File: src/rtl/fifo_pkg.sv
// Shared constants and helpers for the synchronous FIFO.
// Read-mode selectors and the occupancy counter width.
package fifo_pkg;

    localparam int FWFT_MODE = 1;
    localparam int REG_MODE  = 0;

    // One extra bit so a full FIFO (count == DEPTH) is representable.
    function automatic int cnt_width(input int aw);
        return aw + 1;
    endfunction

endpackage

File: src/rtl/sync_fifo_if.sv
// Write/read handshake and status bundle of the synchronous FIFO.
// The producer/consumer side is master, the FIFO is slave.
interface sync_fifo_if #(
    parameter int DATA_WIDTH = 8,
    parameter int ADDR_WIDTH = 3
);
    logic                  wr;
    logic [DATA_WIDTH-1:0] w_data;
    logic                  rd;
    logic [DATA_WIDTH-1:0] r_data;
    logic                  empty;
    logic                  full;
    logic                  almost_empty;
    logic                  almost_full;
    logic [ADDR_WIDTH:0]   count;
    logic                  overflow;
    logic                  underflow;

    modport master (
        output wr, w_data, rd,
        input  r_data, empty, full, almost_empty, almost_full,
        input  count, overflow, underflow
    );

    modport slave (
        input  wr, w_data, rd,
        output r_data, empty, full, almost_empty, almost_full,
        output count, overflow, underflow
    );
endinterface

File: src/rtl/fifo_ctrl.sv
// Pointer, occupancy and flag control for the synchronous FIFO.
// Full-depth capacity via wrapping pointers one bit wider than the address.
module fifo_ctrl
    import fifo_pkg::*;
#(
    parameter int ADDR_WIDTH = 3,
    parameter int AF_TH      = (1 << ADDR_WIDTH) - 2,
    parameter int AE_TH      = 1,
    localparam int CW        = cnt_width(ADDR_WIDTH)
) (
    input  logic                  clk_i,
    input  logic                  rst_ni,
    input  logic                  clear_i,
    input  logic                  wr_i,
    input  logic                  rd_i,
    output logic                  wr_en_o,
    output logic                  rd_en_o,
    output logic [ADDR_WIDTH-1:0] w_addr_o,
    output logic [ADDR_WIDTH-1:0] r_addr_o,
    output logic [CW-1:0]         count_o,
    output logic                  empty_o,
    output logic                  full_o,
    output logic                  almost_empty_o,
    output logic                  almost_full_o,
    output logic                  overflow_o,
    output logic                  underflow_o
);

    localparam int DEPTH = 1 << ADDR_WIDTH;
    localparam logic [CW-1:0] DEPTH_C = CW'(DEPTH);
    localparam logic [CW-1:0] AF_C    = CW'(AF_TH);
    localparam logic [CW-1:0] AE_C    = CW'(AE_TH);
    localparam logic [CW-1:0] ONE     = CW'(1);

    if (!(AE_TH < AF_TH && AF_TH <= DEPTH)) begin : g_bad_th
        $error("fifo_ctrl: need AE_TH < AF_TH <= DEPTH");
    end

    logic [CW-1:0] w_ptr_q, w_ptr_d;
    logic [CW-1:0] r_ptr_q, r_ptr_d;
    logic [CW-1:0] count_q, count_d;
    logic          ovf_q, ovf_d;
    logic          udf_q, udf_d;
    logic          wr_ok, rd_ok;

    assign empty_o = (count_q == '0);
    assign full_o  = (count_q == DEPTH_C);

    // A read while full frees the slot the simultaneous write lands in.
    assign rd_ok = rd_i && !empty_o;
    assign wr_ok = wr_i && (!full_o || rd_i);

    always_comb begin
        w_ptr_d = w_ptr_q;
        r_ptr_d = r_ptr_q;
        count_d = count_q;
        ovf_d   = ovf_q;
        udf_d   = udf_q;
        if (clear_i) begin
            w_ptr_d = '0;
            r_ptr_d = '0;
            count_d = '0;
            ovf_d   = 1'b0;
            udf_d   = 1'b0;
        end else begin
            if (wr_ok) w_ptr_d = w_ptr_q + ONE;
            if (rd_ok) r_ptr_d = r_ptr_q + ONE;
            unique case ({wr_ok, rd_ok})
                2'b10:   count_d = count_q + ONE;
                2'b01:   count_d = count_q - ONE;
                default: count_d = count_q;
            endcase
            ovf_d = ovf_q | (wr_i & ~wr_ok);
            udf_d = udf_q | (rd_i & ~rd_ok);
        end
    end

    always_ff @(posedge clk_i) begin
        if (!rst_ni) begin
            w_ptr_q <= '0;
            r_ptr_q <= '0;
            count_q <= '0;
            ovf_q   <= 1'b0;
            udf_q   <= 1'b0;
        end else begin
            w_ptr_q <= w_ptr_d;
            r_ptr_q <= r_ptr_d;
            count_q <= count_d;
            ovf_q   <= ovf_d;
            udf_q   <= udf_d;
        end
    end

    assign wr_en_o        = rst_ni && !clear_i && wr_ok;
    assign rd_en_o        = rst_ni && !clear_i && rd_ok;
    assign w_addr_o       = w_ptr_q[ADDR_WIDTH-1:0];
    assign r_addr_o       = r_ptr_q[ADDR_WIDTH-1:0];
    assign count_o        = count_q;
    assign almost_full_o  = (count_q >= AF_C);
    assign almost_empty_o = (count_q <= AE_C);
    assign overflow_o     = ovf_q;
    assign underflow_o    = udf_q;

endmodule

File: src/rtl/sync_fifo.sv
// Single-clock FIFO: storage array and read-data path.
// FWFT mode shows the head word combinationally; REG mode registers it on pop.
module sync_fifo
    import fifo_pkg::*;
#(
    parameter int DATA_WIDTH = 8,
    parameter int ADDR_WIDTH = 3,
    parameter int AF_TH      = (1 << ADDR_WIDTH) - 2,
    parameter int AE_TH      = 1,
    parameter int FWFT       = FWFT_MODE
) (
    input  logic        clk,
    input  logic        reset_n,
    input  logic        clear,
    sync_fifo_if.slave  f
);

    localparam int DEPTH = 1 << ADDR_WIDTH;

    if (FWFT != FWFT_MODE && FWFT != REG_MODE) begin : g_bad_mode
        $error("sync_fifo: FWFT must be 0 or 1");
    end

    logic [DATA_WIDTH-1:0] mem_q [DEPTH];
    logic [DATA_WIDTH-1:0] r_data_q;
    logic [ADDR_WIDTH-1:0] w_addr, r_addr;
    logic                  wr_en, rd_en;

    fifo_ctrl #(
        .ADDR_WIDTH (ADDR_WIDTH),
        .AF_TH      (AF_TH),
        .AE_TH      (AE_TH)
    ) u_ctrl (
        .clk_i          (clk),
        .rst_ni         (reset_n),
        .clear_i        (clear),
        .wr_i           (f.wr),
        .rd_i           (f.rd),
        .wr_en_o        (wr_en),
        .rd_en_o        (rd_en),
        .w_addr_o       (w_addr),
        .r_addr_o       (r_addr),
        .count_o        (f.count),
        .empty_o        (f.empty),
        .full_o         (f.full),
        .almost_empty_o (f.almost_empty),
        .almost_full_o  (f.almost_full),
        .overflow_o     (f.overflow),
        .underflow_o    (f.underflow)
    );

    // Storage is never reset; dropping the pointers discards its contents.
    always_ff @(posedge clk) begin
        if (wr_en) mem_q[w_addr] <= f.w_data;
    end

    always_ff @(posedge clk) begin
        if (!reset_n)   r_data_q <= '0;
        else if (rd_en) r_data_q <= mem_q[r_addr];
    end

    assign f.r_data = (FWFT == FWFT_MODE) ? mem_q[r_addr] : r_data_q;

endmodule

File: src/flat_wrapper.sv
// flat-port wrapper written by rule: the top's interface ports become plain ports
module sync_fifo_flat import fifo_pkg::*;
#(
    parameter int DATA_WIDTH = 8,
    parameter int ADDR_WIDTH = 3,
    parameter int AF_TH      = (1 << ADDR_WIDTH) - 2,
    parameter int AE_TH      = 1,
    parameter int FWFT       = FWFT_MODE
)
  (clk, reset_n, clear, f_wr, f_w_data, f_rd, f_r_data, f_empty, f_full, f_almost_empty, f_almost_full, f_count, f_overflow, f_underflow);
  sync_fifo_if #(.DATA_WIDTH(DATA_WIDTH), .ADDR_WIDTH(ADDR_WIDTH)) f_i ();
  input  logic clk;
  input  logic reset_n;
  input  logic clear;
  input wire logic [$bits(f_i.wr)-1:0] f_wr;
  input wire logic [$bits(f_i.w_data)-1:0] f_w_data;
  input wire logic [$bits(f_i.rd)-1:0] f_rd;
  output wire logic [$bits(f_i.r_data)-1:0] f_r_data;
  output wire logic [$bits(f_i.empty)-1:0] f_empty;
  output wire logic [$bits(f_i.full)-1:0] f_full;
  output wire logic [$bits(f_i.almost_empty)-1:0] f_almost_empty;
  output wire logic [$bits(f_i.almost_full)-1:0] f_almost_full;
  output wire logic [$bits(f_i.count)-1:0] f_count;
  output wire logic [$bits(f_i.overflow)-1:0] f_overflow;
  output wire logic [$bits(f_i.underflow)-1:0] f_underflow;
  assign f_i.wr = f_wr;
  assign f_i.w_data = f_w_data;
  assign f_i.rd = f_rd;
  assign f_r_data = f_i.r_data;
  assign f_empty = f_i.empty;
  assign f_full = f_i.full;
  assign f_almost_empty = f_i.almost_empty;
  assign f_almost_full = f_i.almost_full;
  assign f_count = f_i.count;
  assign f_overflow = f_i.overflow;
  assign f_underflow = f_i.underflow;
  sync_fifo #(.DATA_WIDTH(DATA_WIDTH), .ADDR_WIDTH(ADDR_WIDTH), .AF_TH(AF_TH), .AE_TH(AE_TH), .FWFT(FWFT)) u_core (.clk(clk), .reset_n(reset_n), .clear(clear), .f(f_i));
endmodule
File: config.mk
export PLATFORM = asap7
export DESIGN_NAME = sync_fifo_flat
export DESIGN_NICKNAME = d
export VERILOG_FILES = /design/src/rtl/fifo_pkg.sv /design/src/rtl/sync_fifo_if.sv /design/src/rtl/fifo_ctrl.sv /design/src/rtl/sync_fifo.sv /design/src/flat_wrapper.sv
export SDC_FILE = /design/constraint.sdc
export NUM_CORES = 1
export LEC_CHECK = 0
export ABC_AREA = 1
export BUFFER_PORTS_ARGS = -buffer_cell BUFx2_ASAP7_75t_R
export CAP_MARGIN = 20
export CORE_MARGIN = 2
export CORE_UTILIZATION = 35
export CORNER = TC
export DETAILED_ROUTE_END_ITERATION = 8
export GPL_TIMING_DRIVEN = 0
export SYNTH_ARGS = -nofsm -noshare
export SYNTH_HDL_FRONTEND = slang
export SYNTH_SLANG_ARGS = --single-unit
File: constraint.sdc
# times in ps, capacitances in fF
create_clock -name clk -period 310 [get_ports clk]
set_clock_uncertainty 5 [all_clocks]
set_input_delay 46.5 -clock clk [delete_from_list [all_inputs] [get_ports clk]]
set_output_delay 46.5 -clock clk [all_outputs]
set_load 1 [all_outputs]
# After elaboration in Yosys (flattened, before gate mapping)
# Memory sizes are Yosys's and may differ from the RTL's. A register that Yosys moved wholly into a read port is not among the register bits.
# Index checks and enable logic that the tools add are counted.
dict set report word_totals {
  word_cells 38
  output_inout_bits 18
  ramBits 64
  ff_bits 14
  memories 1
  in_bits 13
}
dict set report classes {
  eq_ne 3
  mux 5
  n_reduce_logical 11
  n_lt_le_gt_ge 2
  bitwise_logic 7
  addsub 4
}
# memory words width read_ports rd_ports_with_merged_regs write_ports line_no
set mem_list {}
lappend mem_list {u_core.mem_q 8 8 1 1 1 sync_fifo.sv:24} ;# logic [DATA_WIDTH-1:0] mem_q [DEPTH];
# cell n
set op_table {}
lappend op_table {{$add A4 B1 Y4 const B} 3}
lappend op_table {{$pmux W4 S2} 1}
lappend op_table {{$mux W3} 2}
lappend op_table {{$eq A4 B4 Y1 const B} 1}
lappend op_table {{$ge A4 B3 Y1 const B} 1}
lappend op_table {{$le A4 B1 Y1 const B} 1}
lappend op_table {{$logic_and A1 B1 Y1} 4}
lappend op_table {{$logic_not A4 Y1} 1}
lappend op_table {{$sub A4 B1 Y4 const B} 1}
lappend op_table {{$logic_not A1 Y1} 3}
lappend op_table {{$not A1 Y1} 3}
lappend op_table {{$and A1 B1 Y1} 2}
lappend op_table {{$eq A2 B1 Y1 const B} 1}
lappend op_table {{$eq A2 B2 Y1 const B} 1}
lappend op_table {{$mux W1} 2}
lappend op_table {{$or A1 B1 Y1} 2}
lappend op_table {{$reduce_bool A2 Y1} 1}
lappend op_table {{$reduce_or A2 Y1} 1}
lappend op_table {{$logic_or A1 B1 Y1} 1}

# Logic depth before layout (Yosys ltp)
# Gate-level depths: netlist of the first run.
dict set report depth {
  ltp_word 7
  ltp_mapped 9
  depth_no_buf 7
}

# Hierarchy
# Synthesis of the first run repeated with hierarchy kept, for this count alone.
dict set report unflattened {
  hier_cells 485
  area_unflattened_um2 59.530
}
# module cells_per_inst area_per_inst_um2 n_inst
set by_module_without_submodules {}
lappend by_module_without_submodules {sync_fifo 390 48.304 1}
lappend by_module_without_submodules {fifo_ctrl 95 11.227 1}

# Least setup slack after synthesis of the first run
# Ideal clock, no wire load.
dict set report synth_timing {
  path_kind {reg2reg}
  from {register u_core.u_ctrl.count_q[0], in the netlist u_core.u_ctrl.count_o[0]}
  to {memory u_core.mem_q[3][6]}
  path_buffers 2
  setup_time_ps 21.2
  t_required_ps 283.8
  setup_slack_ps 16.5
  path_stages_with_launch 9
  arrival_ps 267.3
  cell_sequence {DFFHQNx1 -> NAND2x2 -> NOR2x2 -> AOI21x1 -> AND3x1 -> BUFx6f -> BUFx12f -> NAND2x1 -> OAI21x1}
}
dict set report synth_via {
  elab_chain_cells 7
}
# element line_no
set synth_rtl {}
lappend synth_rtl {{from (decl)} fifo_ctrl.sv:41} ;# logic [CW-1:0] count_q, count_d;
lappend synth_rtl {{from (signal assigned)} fifo_ctrl.sv:88} ;# count_q <= count_d;
lappend synth_rtl {{$eq A4 B4 Y1} fifo_ctrl.sv:47} ;# assign full_o = (count_q == DEPTH_C);
lappend synth_rtl {{via f_full} flat_wrapper.sv:20} ;# output wire logic [$bits(f_i.full)-1:0] f_full;
lappend synth_rtl {{$logic_not A1 Y1} fifo_ctrl.sv:51} ;# assign wr_ok = wr_i && (!full_o || rd_i);
lappend synth_rtl {{$logic_or A1 B1 Y1} fifo_ctrl.sv:51}
lappend synth_rtl {{$logic_and A1 B1 Y1} fifo_ctrl.sv:51}
lappend synth_rtl {{$logic_and A1 B1 Y1} fifo_ctrl.sv:94} ;# assign wr_en_o = rst_ni && !clear_i && wr_ok;
lappend synth_rtl {{$mux W1} sync_fifo.sv:54} ;# if (wr_en) mem_q[w_addr] <= f.w_data;
lappend synth_rtl {{$mux W1 (implied by the code)} sync_fifo.sv:54}
lappend synth_rtl {{to (decl)} sync_fifo.sv:24}
# The timed path passes the listed nets, and every way through them passes these cells.

==> key figures, run 1 <==
Route
  • WL/cell: 2.10 µm
  • Via-to-Cell Ratio: 6.56
  • DRC viols: 0
  • DRT Wirelength: 1460 µm
  • Vias: between 4000 and 5000
  • Drt first pass iters: 2
  • DRT iter0 DRCs: 96
  • Post-route ant nets: 0

Floorplanning
  • Die Wd: ~18 µm
  • Row Count: 51
  • Die ar.: ~320 µm²
  • Initial Util: 0.358
  • Chip height: 18.0 µm
  • Boundary Pins: 31
  • Core area: roughly 190 µm²

Final layout
  • Ratio of cells with drive above 1 in the final layout: 0.201
  • N_diodes: 0
  • Commonest non-fill, non-tap cell in the layout: AO21x1
  • Synth-to-layout area growth: 12.1%
  • Most frequent cells in the layout: 84 x AO21x1, 81 x NAND2x1, 79 x DFFHQNx1
  • Nets: 600
  • Area of the multi-input gates: 38.0 µm²
  • Sequential cell area: about 23 µm²
  • Filler Cells Inserted: 931

Logic synthesis
  • Ys async rst share: 0
  • Top_reg_cell synth: DFFHQNx1
  • Yosys reg bits: between 70 and 80
  • Mapped Nets: 557
  • Netlist cell types: 24
  • Mapped Area: 68.4 µm²
  • Syn avg cell area: ~0.13 µm²
  • Mapped Cells: around 540
  • Yosys warning total: 1
  • Seq/Total Area, Yosys: 0.337

Setup path
  • Worst flop-to-flop path startpoint: u_core.u_ctrl.count_o[2]
  • Required @ worst endpoint: 259 ps
  • Crit start category: flop
  • Worst path arrival time: 286 ps
  • Critical-path maximum fanout: 6
  • Setup CP Type: reg2out
  • Critical Path End Type: output pin

Timing
  • Endpoints failing setup: 8
  • Measured slew at the worst slew-check pin: 97.4 ps
  • RSZ-0062 raised after global routing: true
  • Fin crit period: between 300 and 400 ps
  • Setup TNS: -197 ps
  • Final hold viol count: 0
  • Top achievable clock speed: 2970 MHz
  • Final period util: 1.09
  • Slew Limit Fails: 0
  • Fin worst setup slack: -27.0 ps
  • Relative slew slack: 0.696

Run status
  • Failing checks: negative setup slack
  • Outcome: complete, but fails checks

Pwr
  • Pwr dens: 9100 nW/µm²
  • Leak: 70.4 nW
  • Overall Power: 0.000698 W
  • Peak VDD IR: around 0.0033 V

Clocking
  • CTS root buf: BUFx4
  • CTS buffer count: 9
  • CTS hold repair buffers: 0
  • Total clock sinks: 79
  • CTS tree: done
  • Clock transition at the registers of the reported paths: ~24 ps
  • CTS Buffer Depth: 2
  • H-tree depth: 3
  • Worst-Skew Late Latency: 65 ps

Hold path
  • Min-delay src: f_w_data[7]
  • Worst min-delay path class: in2reg

Global route
  • Total Routing Usage GR: 0.0555
  • First-pass GRT wire length: 2270 µm
  • Largest net degree at the start of global routing: 13
  • Grt total ovfl: 0
  • Number of global-route vias before repair: 4303

Place
  • I/O Buffers: 22
  • Routability Congestion: 0.560
  • DPL Wire Length: approximately 1100 µm

Run
  • Max Cap Violations: 0
[synthesized netlist by cell type, types with 4 or more instances]
cell type | count | area (µm²)
OA21x2 | 6 | 0.612
BUFx3 | 9 | 0.787
NOR2x1 | 17 | 1.49
BUFx2 | 24 | 1.75
XOR2x2 | 6 | 0.962
AOI21x1 | 4 | 0.467
INVx1 | 73 | 3.19
BUFx6f | 7 | 1.02
AND3x1 | 6 | 0.525
NAND3x1 | 57 | 9.14
OAI21x1 | 71 | 8.28
NAND2x1 | 81 | 7.09
AO21x1 | 84 | 7.35
DFFHQNx1 | 79 | 23.0
[cell type report]
| class | instances | area share |
|---|---|---|
| multi-input cells | 346 | 0.496 |
| flip-flops and latches | 79 | 0.300 |
| plain buffers | 41 | 0.0559 |
| inverters | 78 | 0.0468 |
| well taps | 102 | 0.0388 |
| repair buffers | 32 | 0.0382 |
| clock buffers | 15 | 0.0228 |
| clock inverters | 1 | 0.000951 |
[flip-flops by register name (all words and copies together), names as in the netlist, named ones only]
| name | count |
|---|---|
| u_core.mem_q | 64 |
| u_core.u_ctrl.count_o | 4 |
| u_core.u_ctrl.overflow_o | 1 |
| u_core.u_ctrl.r_ptr_q | 3 |
| u_core.u_ctrl.underflow_o | 1 |
| u_core.u_ctrl.w_ptr_q | 3 |
[where the power goes]
part / switching [W] / internal, W
Clock: 0.000107 / 0.000101
Sequential: 0.0000122 / 0.000330
Combinational: 0.0000815 / 0.0000659
[final timing paths]
| kind | cells past startpoint | slack, ps | to |
|---|---|---|---|
| worst min register to register | 1 | 45 | u_core.mem_q[3][6] |
| worst max register to register | 8 | 15 | u_core.mem_q[4][6] |
| worst max-delay path | 7 | -27 | f_r_data[5] |
| worst min-delay path | 3 | 14 | u_core.mem_q[4][7] |
[critical path, stage by stage, from the launching register on]
cell and delay [ps]:
DFFHQNx1 67, INVx2 21, BUFx6f 25, AO21x1 22, AO21x1 26, AO21x1 27, NAND2x1 13, BUFx3 18
[layer usage]
metal / wire length (µm) / GRT usage
M6: 0 / 0
M4: 105 / 0.0217
M7: 0 / 0
M5: 20 / 0.00956
M2: 630 / 0.130
M3: 698 / 0.108
[logic make-up after synthesis]
logic type             Yosys count  share of synthesized area
AND/OR/NAND/NOR                175                      0.298
AO/OA/AOI/OAI                  165                      0.244
buffers and inverters          119                      0.107
flip-flops                      79                      0.337
XOR/XNOR                         6                     0.0141
[through the flow]
step | hold WS, ps | setup WS, ps | utilization | area, µm² | cells
6_report | 13.6 | -27.0 | 0.401 | 76.7 | 694
5_1_grt | 10.2 | -37.6 | 0.401 | 76.7 | 694
4_1_cts | 11.4 | -29.3 | 0.399 | 76.2 | 692
3_5_place_dp | 45.9 | -5.22 | 0.382 | 73.0 | 668
3_3_place_gp | 45.4 | -3.98 | 0.382 | 73.0 | 668
2_1_floorplan | 44.3 | 16.5 | - | 68.4 | 544
[timing repair]
item / CTS / global route
resized for setup: 28 / 9
setup buffers: 6 / 2
pin swaps: 7 / 6
setup endpoints to repair: 10 / 10
gates cloned: 2 / 0
Power figures use the tool's default switching activity.
==> run 2, diff against run 1 <==
Settings changed: SETUP_SLACK_MARGIN set to 20.0.
==> key figures, run 2 (synthesized netlist as in run 1, its figures left out) <==
Run status
  • Outcome: complete, but fails checks
  • Failing checks: negative setup slack

Floorplanning
  • Row Count: 51
  • Chip height: between 15 and 20 µm
  • Boundary Pins: 31
  • Die Wd: roughly 18 µm
  • Die ar.: 323 µm²
  • Core area: 191 µm²
  • Initial Util: 0.358

Clocking
  • H-tree depth: 3
  • CTS buffer count: 9
  • Total clock sinks: 79
  • CTS Buffer Depth: 2
  • CTS root buf: BUFx4
  • Clock transition at the registers of the reported paths: approximately 25 ps
  • Worst-Skew Late Latency: 65 ps
  • CTS tree: done

Route
  • Post-route ant nets: 0
  • DR WL M4: ~120 µm
  • DRC viols: 0
  • Drt first pass iters: 3
  • DRT M2 WL: 605 µm
  • DRT Wirelength: 1460 µm
  • Vias: 4669
  • WL/cell: ~2.1 µm
  • DRT iter0 DRCs: 59
  • M3 wire length: 719 µm
  • Via-to-Cell Ratio: about 6.6

Final layout
  • N_diodes: 0
  • Nets: 609
  • Largest register FFs: 64
  • Most frequent cells in the layout: 84 x AO21x1, 81 x NAND2x1, 77 x DFFHQNx1
  • Final core utilization: 0.406
  • Design Area, Final: around 78 µm²
  • Largest Register: u_core.mem_q
  • Ratio of cells with drive above 1 in the final layout: 0.218
  • Commonest non-fill, non-tap cell in the layout: AO21x1
  • Synth-to-layout area growth: 13.5%

Pwr
  • Peak VDD IR: 0.00295 V
  • Leak: 72.6 nW
  • Pwr dens: 9120 nW/µm²

Setup path
  • Worst path arrival time: 286 ps
  • Worst r2r path cells: 8
  • Setup CP Type: reg2out
  • Critical-path maximum fanout: 6
  • Reg2Reg Setup Slack: about 13 ps
  • Worst flop-to-flop path startpoint: u_core.u_ctrl.count_o[2]
  • Reg-to-reg endpoint: u_core.mem_q[0][7]
  • Required @ worst endpoint: around 260 ps
  • Slowest cell on crit path: DFFHQNx1
  • CP peak stage delay: 66 ps
  • Cell mode on critical path: AO21x1
  • Critical Path End Type: output pin
  • Cell breakdown of the critical path: INVx2 > BUFx4f > AO21x1 > AO21x1 > AO21x1 > NAND2x1 > BUFx3
  • CP endpoint: f_r_data[1]
  • Crit start category: flop

Timing
  • Slew Limit Fails: 0
  • Top achievable clock speed: 2960 MHz
  • Final period util: 1.09
  • Relative slew slack: 0.694
  • Final hold viol count: 0
  • Endpoints failing setup: 8
  • Fin worst setup slack: -28.0 ps
  • Setup TNS: -209 ps
  • Fin crit period: 338 ps
  • RSZ-0062 raised after global routing: true
  • Measured slew at the worst slew-check pin: roughly 98 ps

Place
  • I/O Buffers: 22
  • DPL Wire Length: 1070 µm
  • Routability Congestion: around 0.55
  • DP Area: 73.0 µm²

Global route
  • First-pass GRT wire length: 2290 µm
  • Largest net degree at the start of global routing: 13
  • Total Routing Usage GR: 0.0557
  • Number of global-route vias before repair: 4319
  • Grt total ovfl: 0

Hold path
  • WHS Path Cells: 3
  • Worst min-delay path class: in2reg

Run
  • Max Cap Violations: 0
[run 2: changes by cell type in the layout (fill, tap and decap cells not counted), sizes merged]
| cell | before | now |
|---|---|---|
| BUF | 88 | 97 |
[run 2: worst min path at each step]
| stage | start | slack (ps) | to |
|---|---|---|---|
| detailed placement | u_core.mem_q[3][6] | 46 | u_core.mem_q[3][6] |
| CTS | f_w_data[7] | 9 | u_core.mem_q[3][7] |
| global placement | u_core.mem_q[3][6] | 45 | u_core.mem_q[3][6] |
| floorplan | u_core.mem_q[3][6] | 44 | u_core.mem_q[3][6] |
| finish | f_w_data[7] | 13 | u_core.mem_q[3][7] |
| global route | f_w_data[7] | 9 | u_core.mem_q[4][7] |
[run 2: repair_timing]
| action | 4_1_cts | 5_1_grt |
|---|---|---|
| setup endpoints to repair | 63 | 60 |
| resized for setup | 32 | 5 |
| cloned | 1 | 1 |
| setup buffers | 11 | 6 |
| hold buffers | 0 | 0 |
| pin swaps | 10 | 8 |
[run 2: per-stage QoR]
stage	setup WS, ps	power [W]	hold WS, ps	cells
after floorplan	20.1	0.000467	44.3	544
after global placement	-2.38	0.000494	45.3	668
after detailed placement	-2.05	0.000495	45.8	668
after CTS	-29.4	0.000710	8.74	696
after global routing	-40.0	0.000729	8.93	703
final	-28.0	0.000708	13.0	703
[run 2: critical path: cells and delay by family, from the launching register on]
family,cells,cell delay (ps)
flops,1,66
buf+inv,3,69
simple gates,1,13
compound gates,3,72
[run 2: metal layers]
layer / track usage / share of wire / vias up
M6: 0 / 0 / 0
M2: 0.128 / 0.41 / 2615
M3: 0.110 / 0.49 / 182
M1: - / - / 1851
M7: 0 / 0 / -
M4: 0.0210 / 0.079 / 21
M5: 0.0115 / 0.015 / 0
[run 2: report_power, final]
| part | internal, W | leakage, nW | switching [W] | total [W] |
|---|---|---|---|---|
| Sequential | 0.000331 | 17.5 | 0.0000118 | 0.000342 |
| Combinational | 0.0000685 | 52.7 | 0.0000824 | 0.000151 |
| Clock | 0.000109 | 2.41 | 0.000106 | 0.000215 |
[run 2: layout make-up]
type	instances	area, µm²
fill	941	113
multi-input combinational	346	38.0
sequential	79	23.1
buffer	41	4.39
timing repair buffer	41	3.67
inverter	78	3.60
tap	102	2.97
clock buffer	15	1.85
clock inverter	1	0.0729
==> run 3, diff against run 2 <==
Settings changed: CORE_ASPECT_RATIO set to 0.7, PLACE_DENSITY set to 0.59, REMOVE_ABC_BUFFERS set to 1.
==> key figures, run 3 (synthesized netlist as in run 1, its figures left out) <==
Run status
  • Outcome: complete, but fails checks
  • Failing checks: negative setup slack

Setup path
  • Worst r2r path cells: 8
  • Critical Path End Type: output pin
  • Reg-to-reg endpoint: u_core.mem_q[7][1]
  • Required @ worst endpoint: approximately 260 ps
  • Setup CP Type: reg2out
  • Reg2Reg Setup Slack: 29 ps
  • Worst flop-to-flop path startpoint: u_core.u_ctrl.count_o[0]
  • Critical-path maximum fanout: 8
  • Crit start category: flop
  • Worst path arrival time: 298 ps

Clocking
  • CTS buffer count: 9
  • Worst-Skew Late Latency: around 65 ps
  • CTS root buf: BUFx4
  • H-tree depth: 3
  • CTS Buffer Depth: 2
  • Clock transition at the registers of the reported paths: 25 ps
  • CTS tree: done
  • Total clock sinks: 79
  • CTS hold repair buffers: 0

Hold path
  • Worst hold endpoint: u_core.u_ctrl.underflow_o
  • WHS Path Cells: 3
  • Worst min-delay path class: in2reg
  • Min-delay src: f_rd

Global route
  • Grt total ovfl: 0
  • Total Routing Usage GR: 0.0603
  • Largest net degree at the start of global routing: 18
  • Number of global-route vias before repair: 4488
  • First-pass GRT wire length: 2440 µm

Place
  • I/O Buffers: 30
  • Routability Congestion: 0.526
  • DPL Wire Length: 922 µm

Pwr
  • Internal power: around 0.00052 W
  • Peak VDD IR: slightly above 0.003 V
  • Sw Share: 0.283
  • NetSw: 0.000205 W
  • Leak: between 70 and 80 nW
  • Pwr dens: approximately 9300 nW/µm²
  • Overall Power: 0.000723 W
  • Sequential Power Share: 0.475
  • Combinational Power Share: 0.219
  • Clock Power Share: 0.307

Timing
  • Relative slew slack: 0.478
  • RSZ-0062 raised after global routing: true
  • Measured slew at the worst slew-check pin: 167 ps
  • Slew Limit Fails: 0
  • Hold WS: 17.6 ps
  • Fin crit period: approximately 350 ps
  • Final period util: 1.13
  • Top achievable clock speed: roughly 2900 MHz
  • Final hold viol count: 0
  • Endpoints failing setup: 8
  • Setup TNS: -287 ps
  • Fin worst setup slack: -39.1 ps

Final layout
  • Most frequent cells in the layout: 84 x AO21x1, 80 x NAND2x1, 74 x DFFHQNx1
  • Largest register FFs: 64
  • Nets: 601
  • N_diodes: 0
  • Final core utilization: 0.414
  • Largest Register: u_core.mem_q
  • Filler Cells Inserted: 891
  • Sequential cell area: 23.1 µm²
  • Area of the multi-input gates: 39.3 µm²
  • Ratio of cells with drive above 1 in the final layout: 0.223
  • Commonest non-fill, non-tap cell in the layout: AO21x1
  • Synth-to-layout area growth: 14.0%

Run
  • Max Cap Violations: 0

Route
  • Via-to-Cell Ratio: about 7.1
  • Drt first pass iters: 2
  • DRT Wirelength: 1580 µm
  • DRC viols: 0
  • DRT iter0 DRCs: 100
  • Post-route ant nets: 0
  • WL/cell: 2.33 µm
  • Vias: 4788

Floorplanning
  • Row Count: 42
  • Core area: 189 µm²
  • Die ar.: 325 µm²
  • Die Wd: between 20 and 25 µm
  • Chip height: 15.7 µm
  • Initial Util: 0.363
  • Boundary Pins: 31
==> run 3: cell count changes in the layout (fill, tap and decap cells not counted), sizes merged <==
cell   previous run  this run
BUF              97        85
INV              79        80
NAND3            58        59
NOR3              2         4
==> run 3: timing repair <==
| item | in CTS | in global routing |
|---|---|---|
| pin swaps | 29 | 6 |
| endpoints found under the setup margin | 72 | 58 |
| setup buffers | 29 | 6 |
| resized for setup | 45 | 3 |
| gates cloned | 6 | 0 |
==> run 3: worst max-delay path by stage <==
stage,to,slack [ps],cells past startpoint
6_report,f_r_data[5],-39,7
5_1_grt,f_r_data[5],-48,7
4_1_cts,f_r_data[5],-38,7
3_5_place_dp,f_r_data[4],-232,6
3_3_place_gp,f_r_data[4],-228,6
2_1_floorplan,f_r_data[0],-88,5
==> run 3: worst max-delay path: stages, from the launching register on <==
cell and delay, ps:
DFFHQNx3 83, BUFx6f 30, INVx8 10, AO21x1 22, AO21x1 22, AO21x1 24, NAND2x1 17, BUFx3 20
==> run 3: metal layers <==
layer | vias up | wire length, µm | track usage
M5 | 0 | 41 | 0.0122
M6 | 0 | 0 | 0
M2 | 2672 | 616 | 0.136
M4 | 38 | 134 | 0.0195
M1 | 1838 | - | -
M7 | - | 0 | 0
M3 | 240 | 783 | 0.123
==> run 3: layout make-up <==
class                      count  area share
multi-input combinational    349       0.504
sequential                    79       0.296
timing repair buffer          69      0.0912
inverter                      78      0.0484
tap                           84      0.0314
clock buffer                  16      0.0256
timing repair inverter         2     0.00262
==> run 3: power groups by stage <==
stage	logic (W)	clock network, W	registers [W]
final	0.000158	0.000222	0.000343
after global routing	0.000166	0.000233	0.000344
after CTS	0.000158	0.000223	0.000343
after detailed placement	0.000134	0	0.000358
after global placement	0.000131	0	0.000357
after floorplan	0.0000993	0	0.000356
==> run 3: stage by stage <==
step | instance area (µm²) | cells | setup WS, ps
after global placement | 69.2 | 617 | -228
after global routing | 78.0 | 677 | -48.2
after floorplan | 64.6 | 503 | -88.3
final | 78.0 | 677 | -39.1
after CTS | 77.3 | 671 | -37.5
after detailed placement | 69.7 | 620 | -232
